This run uses the IHP SG13G2 PDK with a modified .lib file. The gates' delay, capacitance and power values were changed, so the results differ from those of the original IHP SG13G2. The other PDK files (.lef, .gds, wire RC) are unchanged.

File: src/rtl/vis_accumulator.sv
// Final-stage visibility accumulator: sums (count_i+1) blocks of N signed partial
// sums element-wise and streams the completed block out as one frame.
module vis_accumulator #(
    parameter int unsigned CORES = 3,
    parameter int unsigned TRATE = 15,
    parameter int unsigned WIDTH = 32,
    parameter int unsigned SBITS = 7
) (
    input  logic                 clock,
    input  logic                 reset_n,
    input  logic [WIDTH-SBITS:0] count_i,
    input  logic                 frame_i,
    input  logic                 valid_i,
    input  logic                 first_i,
    input  logic                 last_i,
    input  logic [SBITS-1:0]     revis_i,
    input  logic [SBITS-1:0]     imvis_i,
    output logic                 valid_o,
    output logic                 last_o,
    output logic [WIDTH-1:0]     revis_o,
    output logic [WIDTH-1:0]     imvis_o
);

    localparam int unsigned N  = CORES * TRATE;
    localparam int unsigned PW = (N > 1) ? $clog2(N) : 1;
    localparam int unsigned CW = WIDTH - SBITS + 1;
    localparam int unsigned XW = WIDTH - SBITS;

    logic [WIDTH-1:0] re_mem [N];
    logic [WIDTH-1:0] im_mem [N];

    logic [PW-1:0]    ptr_q, ptr_d;
    logic [CW-1:0]    blk_q, blk_d;
    logic [CW-1:0]    lim_q, lim_d;
    logic             valid_q, valid_d;
    logic             last_q, last_d;
    logic [WIDTH-1:0] re_q, re_d;
    logic [WIDTH-1:0] im_q, im_d;

    logic             accept;
    logic             final_blk;
    logic             wr_en;
    logic [PW-1:0]    addr;
    logic [CW-1:0]    eff_lim;
    logic [WIDTH-1:0] re_base, im_base;
    logic [WIDTH-1:0] re_sum, im_sum;

    // Address, accumulate and bookkeeping; the first block of a frame uses count_i directly
    always_comb begin
        accept    = frame_i && valid_i;
        addr      = first_i ? PW'(0) : ptr_q;
        eff_lim   = (blk_q == CW'(0)) ? count_i : lim_q;
        final_blk = (blk_q == eff_lim);
        re_base   = (blk_q == CW'(0)) ? WIDTH'(0) : re_mem[addr];
        im_base   = (blk_q == CW'(0)) ? WIDTH'(0) : im_mem[addr];
        re_sum    = re_base + {{XW{revis_i[SBITS-1]}}, revis_i};
        im_sum    = im_base + {{XW{imvis_i[SBITS-1]}}, imvis_i};
        wr_en     = accept && !final_blk;

        ptr_d   = ptr_q;
        blk_d   = blk_q;
        lim_d   = lim_q;
        valid_d = 1'b0;
        last_d  = 1'b0;
        re_d    = re_q;
        im_d    = im_q;

        if (!frame_i) begin
            ptr_d = PW'(0);
            blk_d = CW'(0);
        end else if (accept) begin
            ptr_d = (last_i || addr == PW'(N - 1)) ? PW'(0) : addr + PW'(1);
            if (blk_q == CW'(0)) begin
                lim_d = count_i;
            end
            if (last_i) begin
                blk_d = final_blk ? CW'(0) : blk_q + CW'(1);
            end
            if (final_blk) begin
                valid_d = 1'b1;
                last_d  = last_i;
                re_d    = re_sum;
                im_d    = im_sum;
            end
        end
    end

    always_ff @(posedge clock or negedge reset_n) begin
        if (!reset_n) begin
            ptr_q   <= '0;
            blk_q   <= '0;
            lim_q   <= '0;
            valid_q <= 1'b0;
            last_q  <= 1'b0;
            re_q    <= '0;
            im_q    <= '0;
        end else begin
            ptr_q   <= ptr_d;
            blk_q   <= blk_d;
            lim_q   <= lim_d;
            valid_q <= valid_d;
            last_q  <= last_d;
            re_q    <= re_d;
            im_q    <= im_d;
        end
    end

    // Accumulator arrays are not reset; a frame's first block never reads them
    always_ff @(posedge clock) begin
        if (wr_en) begin
            re_mem[addr] <= re_sum;
            im_mem[addr] <= im_sum;
        end
    end

    assign valid_o = valid_q;
    assign last_o  = last_q;
    assign revis_o = re_q;
    assign imvis_o = im_q;

endmodule

File: config.mk
export PLATFORM = ihp-sg13g2
export DESIGN_NAME = vis_accumulator
export DESIGN_NICKNAME = d
export VERILOG_FILES = /design/src/rtl/vis_accumulator.sv
export SDC_FILE = /design/constraint.sdc
export NUM_CORES = 2
export LEC_CHECK = 0
export BUFFER_PORTS_ARGS = -buffer_cell sg13g2_buf_2
export CAP_MARGIN = 25
export CORE_MARGIN = 24
export CORE_UTILIZATION = 64
export CTS_CLUSTER_SIZE = 4
export DETAILED_ROUTE_END_ITERATION = 10
export LIB_FILES = /design/modified/sg13g2_stdcell_typ_1p20V_25C.lib
export PLACE_DENSITY_LB_ADDON = 0.3
export SYNTH_ARGS = -nofsm -noshare
export SYNTH_HDL_FRONTEND = slang
export SYNTH_SLANG_ARGS = --single-unit
File: constraint.sdc
create_clock -name clock -period 9.73 [get_ports clock]
set_clock_uncertainty 0.15 [all_clocks]
set_input_delay 1.946 -clock clock [delete_from_list [all_inputs] [get_ports clock]]
set_output_delay 1.946 -clock clock [all_outputs]
set_load 0.03 [all_outputs]
File: ihp-sg13g2_excerpts/config.mk
# From ihp-sg13g2/config.mk (excerpt)
# A value set with ?= is a default, which the design's own settings replace.
export DONT_USE_CELLS += \
sg13g2_lgcp_1 \
sg13g2_sighold \
sg13g2_slgcp_1 \
sg13g2_dfrbp_2
export IO_PLACER_V ?= Metal2
export IO_PLACER_H ?= Metal3
export CORE_MARGIN ?= 17.5
export PLACE_DENSITY ?= 0.65
export MIN_ROUTING_LAYER    ?= Metal2
export MAX_ROUTING_LAYER    ?= Metal5
File: ihp-sg13g2_excerpts/tech.lef
# From ihp-sg13g2/lef/sg13g2_tech.lef (excerpt)
LAYER Metal1
  TYPE ROUTING ;
  DIRECTION HORIZONTAL ;
  PITCH 0.42 ;
  WIDTH 0.16 ;
END Metal1
LAYER Metal2
  TYPE ROUTING ;
  DIRECTION VERTICAL ;
  PITCH 0.48 ;
  WIDTH 0.20 ;
END Metal2
LAYER Metal3
  TYPE ROUTING ;
  DIRECTION HORIZONTAL ;
  PITCH 0.42 ;
  WIDTH 0.20 ;
END Metal3
LAYER Metal4
  TYPE ROUTING ;
  DIRECTION VERTICAL ;
  PITCH 0.48 ;
  WIDTH 0.20 ;
END Metal4
LAYER Metal5
  TYPE ROUTING ;
  DIRECTION HORIZONTAL ;
  PITCH 0.42 ;
  WIDTH 0.20 ;
END Metal5
# From ihp-sg13g2/lef/sg13g2_stdcell.lef (excerpt)
SITE CoreSite
  CLASS CORE ;
  SIZE 0.48 BY 3.78 ;
END CoreSite
File: ihp-sg13g2_excerpts/setRC.tcl
# From ihp-sg13g2/setRC.tcl (excerpt)
# kohm/um and pF/um, for estimates until the routed wires are extracted.
set_layer_rc -layer Metal2 -resistance 2.53519E-03 -capacitance 1.69121E-04
set_layer_rc -layer Metal3 -resistance 1.54329E-03 -capacitance 1.82832E-04
set_layer_rc -layer Metal4 -resistance 6.31424E-04 -capacitance 1.66454E-04
set_layer_rc -layer Metal5 -resistance 6.84051E-04 -capacitance 8.57431E-05
set_wire_rc -signal -resistance 2.07259E-03 -capacitance 1.73072E-04
set_wire_rc -clock -resistance 2.48603E-03 -capacitance 1.44812E-04
File: ihp-sg13g2_excerpts/modified/cells.lib
/* Modified .lib (not the original IHP SG13G2 values) */
/* An excerpt, not the whole library; the values are the modified ones that the flow read. It holds,
   for a selection of cell families, the type with the most total area after synthesis. Some cells
   of the worst setup path after layout are included. Some of that path's arcs have their delay
   table, with only the index points near the path's slews and loads. Where several tables fit an
   arc's edges, the slowest sets its delay; tables that set no delay on this path are left out.
   Further tables are examples, with their first few index points only. Other cells, attributes and
   tables are omitted. */
/* /design/modified/sg13g2_stdcell_typ_1p20V_25C.lib (modified) */
library (sg13g2_stdcell_typ_1p20V_25C) {
  delay_model : table_lookup;
  capacitive_load_unit (1,pf);
  leakage_power_unit : "1pW";
  time_unit : "1ns";
  voltage_unit : "1V";
  input_threshold_pct_fall : 50;
  input_threshold_pct_rise : 50;
  nom_voltage : 1.2;
  output_threshold_pct_fall : 50;
  output_threshold_pct_rise : 50;
  slew_lower_threshold_pct_fall : 20;
  slew_lower_threshold_pct_rise : 20;
  slew_upper_threshold_pct_fall : 80;
  slew_upper_threshold_pct_rise : 80;
  power_lut_template (POWER_7x7ds1) {
    variable_1 : input_transition_time;
    variable_2 : total_output_net_capacitance;
  }
  lu_table_template (TIMING_DELAY_7x7ds1) {
    variable_1 : input_net_transition;
    variable_2 : total_output_net_capacitance;
  }
  power_lut_template (passive_POWER_7x1ds1) {
    variable_1 : input_transition_time;
  }
  cell (sg13g2_a221oi_1) {
    area : 14.5152;
    pin (Y) {
      direction : "output";
      function : "!((A1*A2)+(B1*B2)+C1)";
      timing () {
        related_pin : "B1";
        timing_sense : negative_unate;
        timing_type : combinational;
        when : "(A1 * !A2 * B2 * !C1)";
        cell_rise (TIMING_DELAY_7x7ds1) {
          index_1 ("0.0186, 0.0966");
          index_2 ("0.039, 0.0648");
          values ( \
            "0.511869, 0.779915", \
            "0.54764, 0.816416" \
          );
        }
      }
    }
    pin (A1) {
      direction : "input";
      capacitance : 0.00228424;
    }
    pin (A2) {
      direction : "input";
      capacitance : 0.0023119;
    }
    pin (B1) {
      direction : "input";
      capacitance : 0.00225189;
    }
    pin (B2) {
      direction : "input";
      capacitance : 0.00232585;
    }
    pin (C1) {
      direction : "input";
      capacitance : 0.00219904;
    }
  }
  cell (sg13g2_a22oi_1) {
    area : 10.8486;
    cell_leakage_power : 215.241;
    pin (Y) {
      direction : "output";
      function : "!((A1*A2)+(B1*B2))";
    }
    pin (A1) {
      direction : "input";
      capacitance : 0.00238978;
    }
    pin (A2) {
      direction : "input";
      capacitance : 0.00238368;
    }
    pin (B1) {
      direction : "input";
      capacitance : 0.00233916;
    }
    pin (B2) {
      direction : "input";
      capacitance : 0.00232185;
    }
  }
  cell (sg13g2_and2_1) {
    area : 9.072;
    cell_leakage_power : 196.782;
    pin (X) {
      direction : "output";
      function : "(A*B)";
      timing () {
        related_pin : "A";
        timing_sense : positive_unate;
        timing_type : combinational;
        cell_rise (TIMING_DELAY_7x7ds1) {
          index_1 ("0.0186, 0.0966");
          index_2 ("0.001, 0.0234");
          values ( \
            "0.0729272, 0.14859", \
            "0.108336, 0.18507" \
          );
        }
      }
    }
    pin (A) {
      direction : "input";
      capacitance : 0.00289852;
    }
    pin (B) {
      direction : "input";
      capacitance : 0.00289118;
    }
  }
  cell (sg13g2_buf_1) {
    area : 7.2576;
    pin (X) {
      direction : "output";
      function : "A";
      timing () {
        related_pin : "A";
        timing_sense : positive_unate;
        timing_type : combinational;
        cell_rise (TIMING_DELAY_7x7ds1) {
          index_1 ("0.0966, 0.174, 0.3294, 0.6408, 1.263, 2.5074");
          index_2 ("0.0234, 0.039, 0.0648, 0.108");
          values ( \
            "0.165643, 0.214091, 0.293806, 0.427377", \
            "0.189565, 0.237921, 0.31777, 0.451162", \
            "0.225001, 0.273266, 0.352755, 0.48599", \
            "0.276399, 0.32425, 0.403637, 0.536378", \
            "0.349841, 0.397605, 0.476359, 0.609279", \
            "0.4514, 0.503363, 0.583111, 0.716416" \
          );
        }
      }
    }
    pin (A) {
      direction : "input";
      capacitance : 0.00264817;
    }
  }
  cell (sg13g2_buf_2) {
    area : 9.072;
    pin (X) {
      direction : "output";
      function : "A";
      timing () {
        related_pin : "A";
        timing_sense : positive_unate;
        timing_type : combinational;
        cell_fall (TIMING_DELAY_7x7ds1) {
          index_1 ("0.0186, 0.0966");
          index_2 ("0.001, 0.0468");
          values ( \
            "0.0677629, 0.13605", \
            "0.108035, 0.177765" \
          );
        }
      }
    }
    pin (A) {
      direction : "input";
      capacitance : 0.00306453;
    }
  }
  cell (sg13g2_buf_8) {
    area : 23.5872;
    cell_leakage_power : 831.228;
    pin (X) {
      direction : "output";
      function : "A";
    }
    pin (A) {
      direction : "input";
      capacitance : 0.010022;
    }
  }
  cell (sg13g2_dfrbpq_1) {
    area : 48.9888;
    cell_leakage_power : 546.252;
    pin (Q) {
      direction : "output";
      function : "IQ";
      timing () {
        related_pin : "CLK";
        timing_sense : non_unate;
        timing_type : rising_edge;
        cell_rise (TIMING_DELAY_7x7ds1) {
          index_1 ("0.0186, 0.0966");
          index_2 ("0.001, 0.0234, 0.039");
          values ( \
            "0.182885, 0.259221, 0.3099", \
            "0.226843, 0.303851, 0.354667" \
          );
        }
      }
    }
    pin (CLK) {
      direction : "input";
      capacitance : 0.00276968;
      internal_power () {
        rise_power (passive_POWER_7x1ds1) {
          index_1 ("0.0186, 0.0966");
          values ( \
            "0.00673855, 0.0065029" \
          );
        }
      }
    }
    pin (D) {
      direction : "input";
      capacitance : 0.00141962;
    }
    pin (RESET_B) {
      direction : "input";
      capacitance : 0.00508666;
    }
    ff (IQ,IQN) {
      clear : "RESET_B'";
      clocked_on : "CLK";
      next_state : "D";
    }
  }
  cell (sg13g2_inv_1) {
    area : 5.4432;
    cell_leakage_power : 71.1936;
    pin (Y) {
      direction : "output";
      function : "!(A)";
      timing () {
        related_pin : "A";
        timing_sense : negative_unate;
        timing_type : combinational;
        cell_rise (TIMING_DELAY_7x7ds1) {
          index_1 ("0.0186, 0.0966");
          index_2 ("0.001, 0.0234");
          values ( \
            "0.0158348, 0.0653706", \
            "0.0306717, 0.0980818" \
          );
        }
      }
    }
    pin (A) {
      direction : "input";
      capacitance : 0.00326889;
    }
  }
  cell (sg13g2_mux2_1) {
    area : 18.144;
    cell_leakage_power : 305.46;
    pin (X) {
      direction : "output";
      function : "(!S*A0)+(S*A1)";
      timing () {
        related_pin : "A1";
        timing_sense : positive_unate;
        timing_type : combinational;
        cell_rise (TIMING_DELAY_7x7ds1) {
          index_1 ("0.0966, 0.174");
          index_2 ("0.001, 0.0234");
          values ( \
            "0.0790912, 0.134474", \
            "0.0954163, 0.152668" \
          );
        }
      }
      internal_power () {
        related_pin : "S";
        rise_power (POWER_7x7ds1) {
          index_1 ("0.0186, 0.0966");
          index_2 ("0.001, 0.0234");
          values ( \
            "0.00735218, 0.00766047", \
            "0.0072782, 0.00757085" \
          );
        }
      }
    }
    pin (A0) {
      direction : "input";
      capacitance : 0.00233566;
    }
    pin (A1) {
      direction : "input";
      capacitance : 0.00242307;
    }
    pin (S) {
      direction : "input";
      capacitance : 0.00424226;
    }
  }
  cell (sg13g2_nand2_1) {
    area : 7.2576;
    cell_leakage_power : 175.49;
    pin (Y) {
      direction : "output";
      function : "!(A*B)";
      timing () {
        related_pin : "A";
        timing_sense : negative_unate;
        timing_type : combinational;
        cell_rise (TIMING_DELAY_7x7ds1) {
          index_1 ("0.0186, 0.0966");
          index_2 ("0.001, 0.0234");
          values ( \
            "0.0181744, 0.0694882", \
            "0.0349645, 0.10361" \
          );
        }
      }
    }
    pin (A) {
      direction : "input";
      capacitance : 0.00230874;
    }
    pin (B) {
      direction : "input";
      capacitance : 0.0023825;
    }
  }
  cell (sg13g2_nor2_1) {
    area : 7.2576;
    cell_leakage_power : 120.239;
    pin (Y) {
      direction : "output";
      function : "!(A+B)";
      timing () {
        related_pin : "B";
        timing_sense : negative_unate;
        timing_type : combinational;
        cell_fall (TIMING_DELAY_7x7ds1) {
          index_1 ("0.0966, 0.174, 0.3294, 0.6408");
          index_2 ("0.001, 0.0234");
          values ( \
            "0.0289417, 0.0802533", \
            "0.0365442, 0.103285", \
            "0.0461424, 0.137725", \
            "0.0585069, 0.188126" \
          );
        }
      }
    }
    pin (A) {
      direction : "input";
      capacitance : 0.00237173;
    }
    pin (B) {
      direction : "input";
      capacitance : 0.00227687;
    }
  }
  cell (sg13g2_o21ai_1) {
    area : 9.072;
    cell_leakage_power : 219.087;
    pin (Y) {
      direction : "output";
      function : "!((A1+A2)*B1)";
      timing () {
        related_pin : "B1";
        timing_sense : negative_unate;
        timing_type : combinational;
        when : "(!A1 * A2)";
        cell_fall (TIMING_DELAY_7x7ds1) {
          index_1 ("0.3294, 0.6408");
          index_2 ("0.001, 0.0234");
          values ( \
            "0.0520054, 0.17048", \
            "0.0643909, 0.221528" \
          );
        }
      }
      internal_power () {
        related_pin : "B1";
        rise_power (POWER_7x7ds1) {
          index_1 ("0.0186, 0.0966, 0.174");
          index_2 ("0.001, 0.0234, 0.039");
          values ( \
            "0.00101842, 0.00132726, 0.00132267", \
            "0.000926194, 0.00118532, 0.00120876", \
            "0.00101536, 0.00109833, 0.00118033" \
          );
        }
      }
    }
    pin (A1) {
      direction : "input";
      capacitance : 0.00306811;
    }
    pin (A2) {
      direction : "input";
      capacitance : 0.00303995;
    }
    pin (B1) {
      direction : "input";
      capacitance : 0.00292076;
    }
  }
  cell (sg13g2_or4_1) {
    area : 14.5152;
    cell_leakage_power : 157.618;
    pin (X) {
      direction : "output";
      function : "(A+B+C+D)";
      timing () {
        related_pin : "A";
        timing_sense : positive_unate;
        timing_type : combinational;
        cell_rise (TIMING_DELAY_7x7ds1) {
          index_1 ("0.6408, 1.263, 2.5074");
          index_2 ("0.001, 0.0234");
          values ( \
            "0.176202, 0.232614", \
            "0.236313, 0.302529", \
            "0.314562, 0.395401" \
          );
        }
      }
    }
    pin (A) {
      direction : "input";
      capacitance : 0.00217379;
    }
    pin (B) {
      direction : "input";
      capacitance : 0.00209761;
    }
    pin (C) {
      direction : "input";
      capacitance : 0.00207009;
    }
    pin (D) {
      direction : "input";
      capacitance : 0.00200112;
    }
  }
  cell (sg13g2_tiehi) {
    area : 7.2576;
    cell_leakage_power : 122.519;
    pin (L_HI) {
      direction : "output";
      function : "1";
    }
  }
  cell (sg13g2_xnor2_1) {
    area : 14.5152;
    cell_leakage_power : 331.104;
    pin (Y) {
      direction : "output";
      function : "!(A^B)";
      timing () {
        related_pin : "A";
        timing_sense : non_unate;
        timing_type : combinational;
        cell_rise (TIMING_DELAY_7x7ds1) {
          index_1 ("0.0186, 0.0966, 0.174");
          index_2 ("0.001, 0.0234, 0.039");
          values ( \
            "0.0369893, 0.126762, 0.187916", \
            "0.0557177, 0.148636, 0.210038", \
            "0.0673521, 0.16753, 0.229461" \
          );
        }
      }
    }
    pin (A) {
      direction : "input";
      capacitance : 0.00562179;
    }
    pin (B) {
      direction : "input";
      capacitance : 0.00508831;
    }
  }
}
(results with the modified .lib)
Use of the excerpt's cells after synthesis

Cells by type:

| cell             | number | total area (µm²) |
|---|---|---|
| dfrbpq_1         | 3004   | 147162.4 |
| mux2_1           | 1849   | 33548.3 |
| o21ai_1          | 1947   | 17663.2 |
| nand2_1          | 1753   | 12722.6 |
| buf_8            | 372    | 8774.4 |
| a22oi_1          | 681    | 7387.9 |
| buf_2            | 704    | 6386.7 |
| a221oi_1         | 309    | 4485.2 |
| nor2_1           | 554    | 4020.7 |
| buf_1            | 333    | 2416.8 |
| or4_1            | 105    | 1524.1 |
| and2_1           | 143    | 1297.3 |
| inv_1            | 233    | 1268.3 |
| xnor2_1          | 71     | 1030.6 |
| tiehi            | 1      | 7.3 |
| other types (28) | 2994   | 35444.3 |
| total            | 15053  | 285139.9 |

Cell delays on the worst setup path of the routed design

Loads are pin plus wire capacitance. Wire resistance can move a delay away from a plain table lookup.

Path kind: input to register
Input arrival: 1.9460 ns

Arc by arc:

| cell     | pins    | edge in and out | wire delay to the input (ns) | input transition (ns) | load (pF) | arc delay (ns) |
|---|---|---|---|---|---|---|
| buf_2    | A to X  | fall to fall    | 0.0001                       | 0.0002                | 0.0459    | 0.1230 |
| buf_1    | A to X  | fall to fall    | 0.0028                       | 0.0915                | 0.0270    | 0.1640 |
| nor4_1   | B to Y  | fall to rise    | 0.0003                       | 0.0997                | 0.1102    | 0.9509 |
| buf_1    | A to X  | rise to rise    | 0.0016                       | 1.2295                | 0.0669    | 0.4762 |
| buf_2    | A to X  | rise to rise    | 0.0038                       | 0.3109                | 0.0504    | 0.2545 |
| buf_1    | A to X  | rise to rise    | 0.0023                       | 0.1239                | 0.0996    | 0.4076 |
| o21ai_1  | B1 to Y | rise to fall    | 0.0007                       | 0.4526                | 0.0024    | 0.0652 |
| a221oi_1 | C1 to Y | fall to rise    | 0.0000                       | 0.0582                | 0.0040    | 0.1152 |
| nor4_1   | C to Y  | rise to fall    | 0.0000                       | 0.1551                | 0.0160    | 0.0855 |
| a221oi_1 | B1 to Y | fall to rise    | 0.0005                       | 0.0936                | 0.0637    | 0.8018 |
| or4_1    | A to X  | rise to rise    | 0.0043                       | 0.9850                | 0.0158    | 0.2502 |
| or2_1    | B to X  | rise to rise    | 0.0003                       | 0.0647                | 0.0027    | 0.0550 |
| a22oi_1  | A1 to Y | rise to fall    | 0.0000                       | 0.0177                | 0.0283    | 0.1874 |
| a221oi_1 | A2 to Y | fall to rise    | 0.0012                       | 0.2139                | 0.0134    | 0.3440 |
| buf_1    | A to X  | rise to rise    | 0.0001                       | 0.2734                | 0.0386    | 0.2587 |
| nor2_1   | B to Y  | rise to fall    | 0.0005                       | 0.1814                | 0.0027    | 0.0423 |
| a221oi_1 | A2 to Y | fall to rise    | 0.0000                       | 0.0321                | 0.0400    | 0.5540 |
| buf_1    | A to X  | rise to rise    | 0.0011                       | 0.6451                | 0.0272    | 0.2884 |
| buf_1    | A to X  | rise to rise    | 0.0002                       | 0.1347                | 0.0334    | 0.2080 |
| buf_1    | A to X  | rise to rise    | 0.0007                       | 0.1576                | 0.0313    | 0.2087 |
| mux2_1   | A1 to X | rise to rise    | 0.0005                       | 0.1485                | 0.0100    | 0.1128 |

Arrival: 7.9208 ns
Required time: 10.0391 ns
Slack: 2.1184 ns

(results with the modified .lib)
==> flow_metrics.env <==
export IMPL_synth_flop_cell="dfrbpq_1"
export IMPL_holdPathStages=2
export IMPL_cp_end_kind="register"
export IMPL_path_cells="buf_2 -> buf_1 -> nor4_1 -> buf_1 -> buf_2 -> buf_1 -> o21ai_1 -> a221oi_1 -> nor4_1 -> a221oi_1 -> or4_1 -> or2_1 -> a22oi_1 -> a221oi_1 -> buf_1 -> nor2_1 -> a221oi_1 -> buf_1 -> buf_1 -> buf_1 -> mux2_1"
export IMPL_fin_ws_ns=2.12
export IMPL_slew_headroom=0.510
export IMPL_cp_max_fo=8
export IMPL_cap_violations=0
export IMPL_finalCritPeriodShare=0.782
export IMPL_cp_required_ns=10.04
export IMPL_dr_wl_metal3_um=361000
export IMPL_nFillCells=16400
export IMPL_powerDensity_mw_per_mm2=88.1
export IMPL_drtPass1Iterations=5
export IMPL_ant_nets=0
export IMPL_cts_htree_levels=7
export IMPL_fin_cells=19400
export IMPL_finalHoldViolations=0
export IMPL_antenna_found_initial=4
export IMPL_syn_inst=15100
export IMPL_drv_fanout=1
export IMPL_totalPowerFinal_mw=29.9
export IMPL_hold_path_endpoint="re_mem[27][27]$_DFFE_PP_"
export IMPL_cts_repair_resized=0
export IMPL_io_pins=112
export IMPL_ctsLongestPathBuffers=4
export IMPL_p_leak_nw=15700
export IMPL_grt_ovfl_total=0
export IMPL_grt_pass1_vias=131000
export IMPL_cts_made_buffers=896
export IMPL_holdCritPathClass="reg -> reg"
export IMPL_wl_per_cell_um=43.6
export IMPL_ys_seq_area_frac=0.516
export IMPL_num_rows=175
export IMPL_metal2Wirelength_um=350000
export IMPL_critPathMostFrequentCell="buf_1"
export IMPL_cts_clk_slew_worst_paths_ns=0.02
export IMPL_dieHeight_um=716
export IMPL_tapCellCount=0
export IMPL_status="finished with violations"
export IMPL_rr_worst_depth=22
export IMPL_hpwl_um=613000
export IMPL_worstSetupPathType="in -> reg"
export IMPL_dp_worst_setup_slack_ns=1.95
export IMPL_critPathSlowestCell="nor4_1"
export IMPL_synth_warnings=1
export IMPL_grt_util_all_layers=0.203
export IMPL_grt_max_degree=17
export IMPL_drv_slew=0
export IMPL_violations="max-fanout violations"
export IMPL_r2r_slack_ns=2.63
export IMPL_initial_utilization=0.646
export IMPL_syn_cell_area_mm2=0.285
export IMPL_place_inst=18500
export IMPL_portBuffers=111
export IMPL_tightest_slew_ns=1.23
export IMPL_ys_ff_latch=3004
export IMPL_path_buf_inv=9
export IMPL_final_nets=19400
export IMPL_cts_root_buf="buf_16"
export IMPL_wl_metal4_um=121000
export IMPL_synth_area_per_cell_um2=18.9
export IMPL_arrival_ns=7.92
export IMPL_timing_rr_start="ptr_q[0]$_DFFE_PN0P_"
export IMPL_die_x_um=716
export IMPL_wirelength_um=845000
export IMPL_startpoint_type="primary input"
export IMPL_clock_latency_ns=0.62
export IMPL_vias_per_cell=7.20
export IMPL_die_area_mm2=0.512
export IMPL_dr_total_vias=140000
export IMPL_cpLargestDelayFamily="buffers and inverters"
export IMPL_drt_initial_drc_count=15500
export IMPL_min_delay_start="re_mem[27][27]$_DFFE_PP_"
export IMPL_tritoncts="built"
export IMPL_drc=0
export IMPL_cts_hold_buf=0
export IMPL_reg2reg_to="re_mem[15][26]$_DFFE_PP_"
export IMPL_coreArea_mm2=0.441
export IMPL_synth_cell_types=43
export IMPL_min_period_ns=7.61
export IMPL_setup_tns_ns=0
export IMPL_drive_gt1_frac=0.0567
export IMPL_gp_congestion=0.593
export IMPL_postCtsSetupRepairBufs=0
export IMPL_top_layer="Metal5"
export IMPL_syn2layout_area_growth_pct=19.1
export IMPL_peakVddDrop_v=0.00522
export IMPL_cts_sinks=3004
export IMPL_setup_violations=0
export IMPL_grt_pass1_wl_um=1170000
export IMPL_critPathMaxStageDelay_ns=0.95
export IMPL_fmax_mhz=131
export IMPL_rsz0062_at_grt="false"
-- Yosys cell counts, types with 43 or more instances --
cell type / instances / area share
nand3b_1: 82 / 0.0037
or4_1: 105 / 0.0053
and3_1: 43 / 0.0019
nand2_1: 1753 / 0.045
nand4_1: 317 / 0.012
nand2b_1: 124 / 0.0039
a22oi_1: 681 / 0.026
buf_2: 704 / 0.022
or2_1: 53 / 0.0017
a21o_1: 89 / 0.0040
xnor2_1: 71 / 0.0036
buf_1: 333 / 0.0085
buf_8: 372 / 0.031
nor3_1: 125 / 0.0040
dfrbpq_1: 3004 / 0.52
buf_4: 434 / 0.022
and2_1: 143 / 0.0045
buf_16: 43 / 0.0068
or3_1: 69 / 0.0031
a21oi_1: 449 / 0.014
nor4_1: 48 / 0.0018
nand3_1: 927 / 0.029
nor2b_1: 44 / 0.0014
inv_1: 233 / 0.0044
a221oi_1: 309 / 0.016
nor2_1: 554 / 0.014
mux2_1: 1849 / 0.12
mux4_1: 80 / 0.011
o21ai_1: 1947 / 0.062
-- cell type report --
class / instances / area, um2 / share of cell area
sequential: 3004 / 147000 / 0.433
clock buffer: 913 / 41400 / 0.122
multi-input combinational: 9925 / 111000 / 0.326
inverter: 237 / 1310 / 0.00385
antenna: 1 / 5.44 / 0.0000160
timing repair buffer: 2427 / 17900 / 0.0528
tie: 2880 / 20900 / 0.0616
-- registers in the layout (all words and copies together) (netlist names) --
register / cells
im_mem: 1440
re_mem: 1440
imvis_o: 32
revis_o: 32
blk_q: 26
lim_q: 26
ptr_q: 6
last_o: 1
valid_o: 1
-- cells by family (layout without fill, tap and decap cells) --
kind of cell    count (synthesis)  after routing  synth area share
compound gates               3483           3483             0.122
xor+xnor                       88             88           0.00448
buf+inv                      2123           3577            0.0952
flops                        3004           3004             0.516
mux                          1929           1929             0.128
other cells                     1           2881         0.0000255
simple gates                 4425           4425             0.134
-- where the power goes --
part	switching (mW)	internal [mW]
sequential	0.119	10.5
combinational	2.73	0.661
clock	5.60	10.3
-- metal layers --
layer | track usage | vias to the layer above
Metal5 | 0.00534 | -
Metal4 | 0.0492 | 949
Metal3 | 0.319 | 11400
Metal2 | 0.455 | 65500
Metal1 | - | 61700
-- how the worst max path moves through the flow --
stage	endpoint	start	depth (start not counted)	slack, ns
CTS	im_mem[11][25]$_DFFE_PP_	first_i	21	2.70
detailed placement	im_mem[11][25]$_DFFE_PP_	first_i	21	1.95
floorplan	im_mem[10][25]$_DFFE_PP_	first_i	20	5.10
global placement	im_mem[19][25]$_DFFE_PP_	first_i	21	2.10
global route	im_mem[11][25]$_DFFE_PP_	first_i	21	2.21
finish	im_mem[11][25]$_DFFE_PP_	first_i	21	2.12
-- layout by cell type (no fill, tap or decap), types with 89 or more instances in the layout --
master    synthesis  final
dfrbpq_1       3004   3004
a22oi_1         681    681
or4_1           105    105
mux2_1         1849   1849
inv_1           233    233
a221oi_1        309    309
buf_1           333   2272
nor3_1          125    125
nor2_1          554    554
buf_2           704    150
a21oi_1         449    449
nand2b_1        124    124
nand4_1         317    317
a21o_1           89     89
and2_1          143    143
nand3_1         927    927
tiehi             1   2880
o21ai_1        1947   1947
nand2_1        1753   1753
buf_16           43    913
-- worst register-to-register path: stages (launching register included) --
cell and delay, ns:
dfrbpq_1 0.61, buf_1 0.33, buf_1 0.20, nor2b_2 0.26, buf_1 0.49, buf_1 0.41
buf_1 0.35, buf_1 0.35, a22oi_1 0.15, nand3_1 0.07, a22oi_1 0.08, nand4_1 0.09
nand3_1 0.45, a22oi_1 0.35, nor4_2 0.07, a221oi_1 0.59, buf_1 0.34, o21ai_1 0.08
a221oi_1 0.69, buf_1 0.35, buf_1 0.22, buf_1 0.22, o21ai_1 0.07
-- through the flow --
stage	hold WS [ns]	cell area, um2	utilization
6_report	0.139	340000	0.769
5_1_grt	0.145	340000	0.769
4_1_cts	0.138	340000	0.769
3_5_place_dp	0.131	298000	0.676
3_3_place_gp	0.127	298000	0.676
2_1_floorplan	0.119	306000	-
Note: power is estimated with default switching activity, not from simulation.
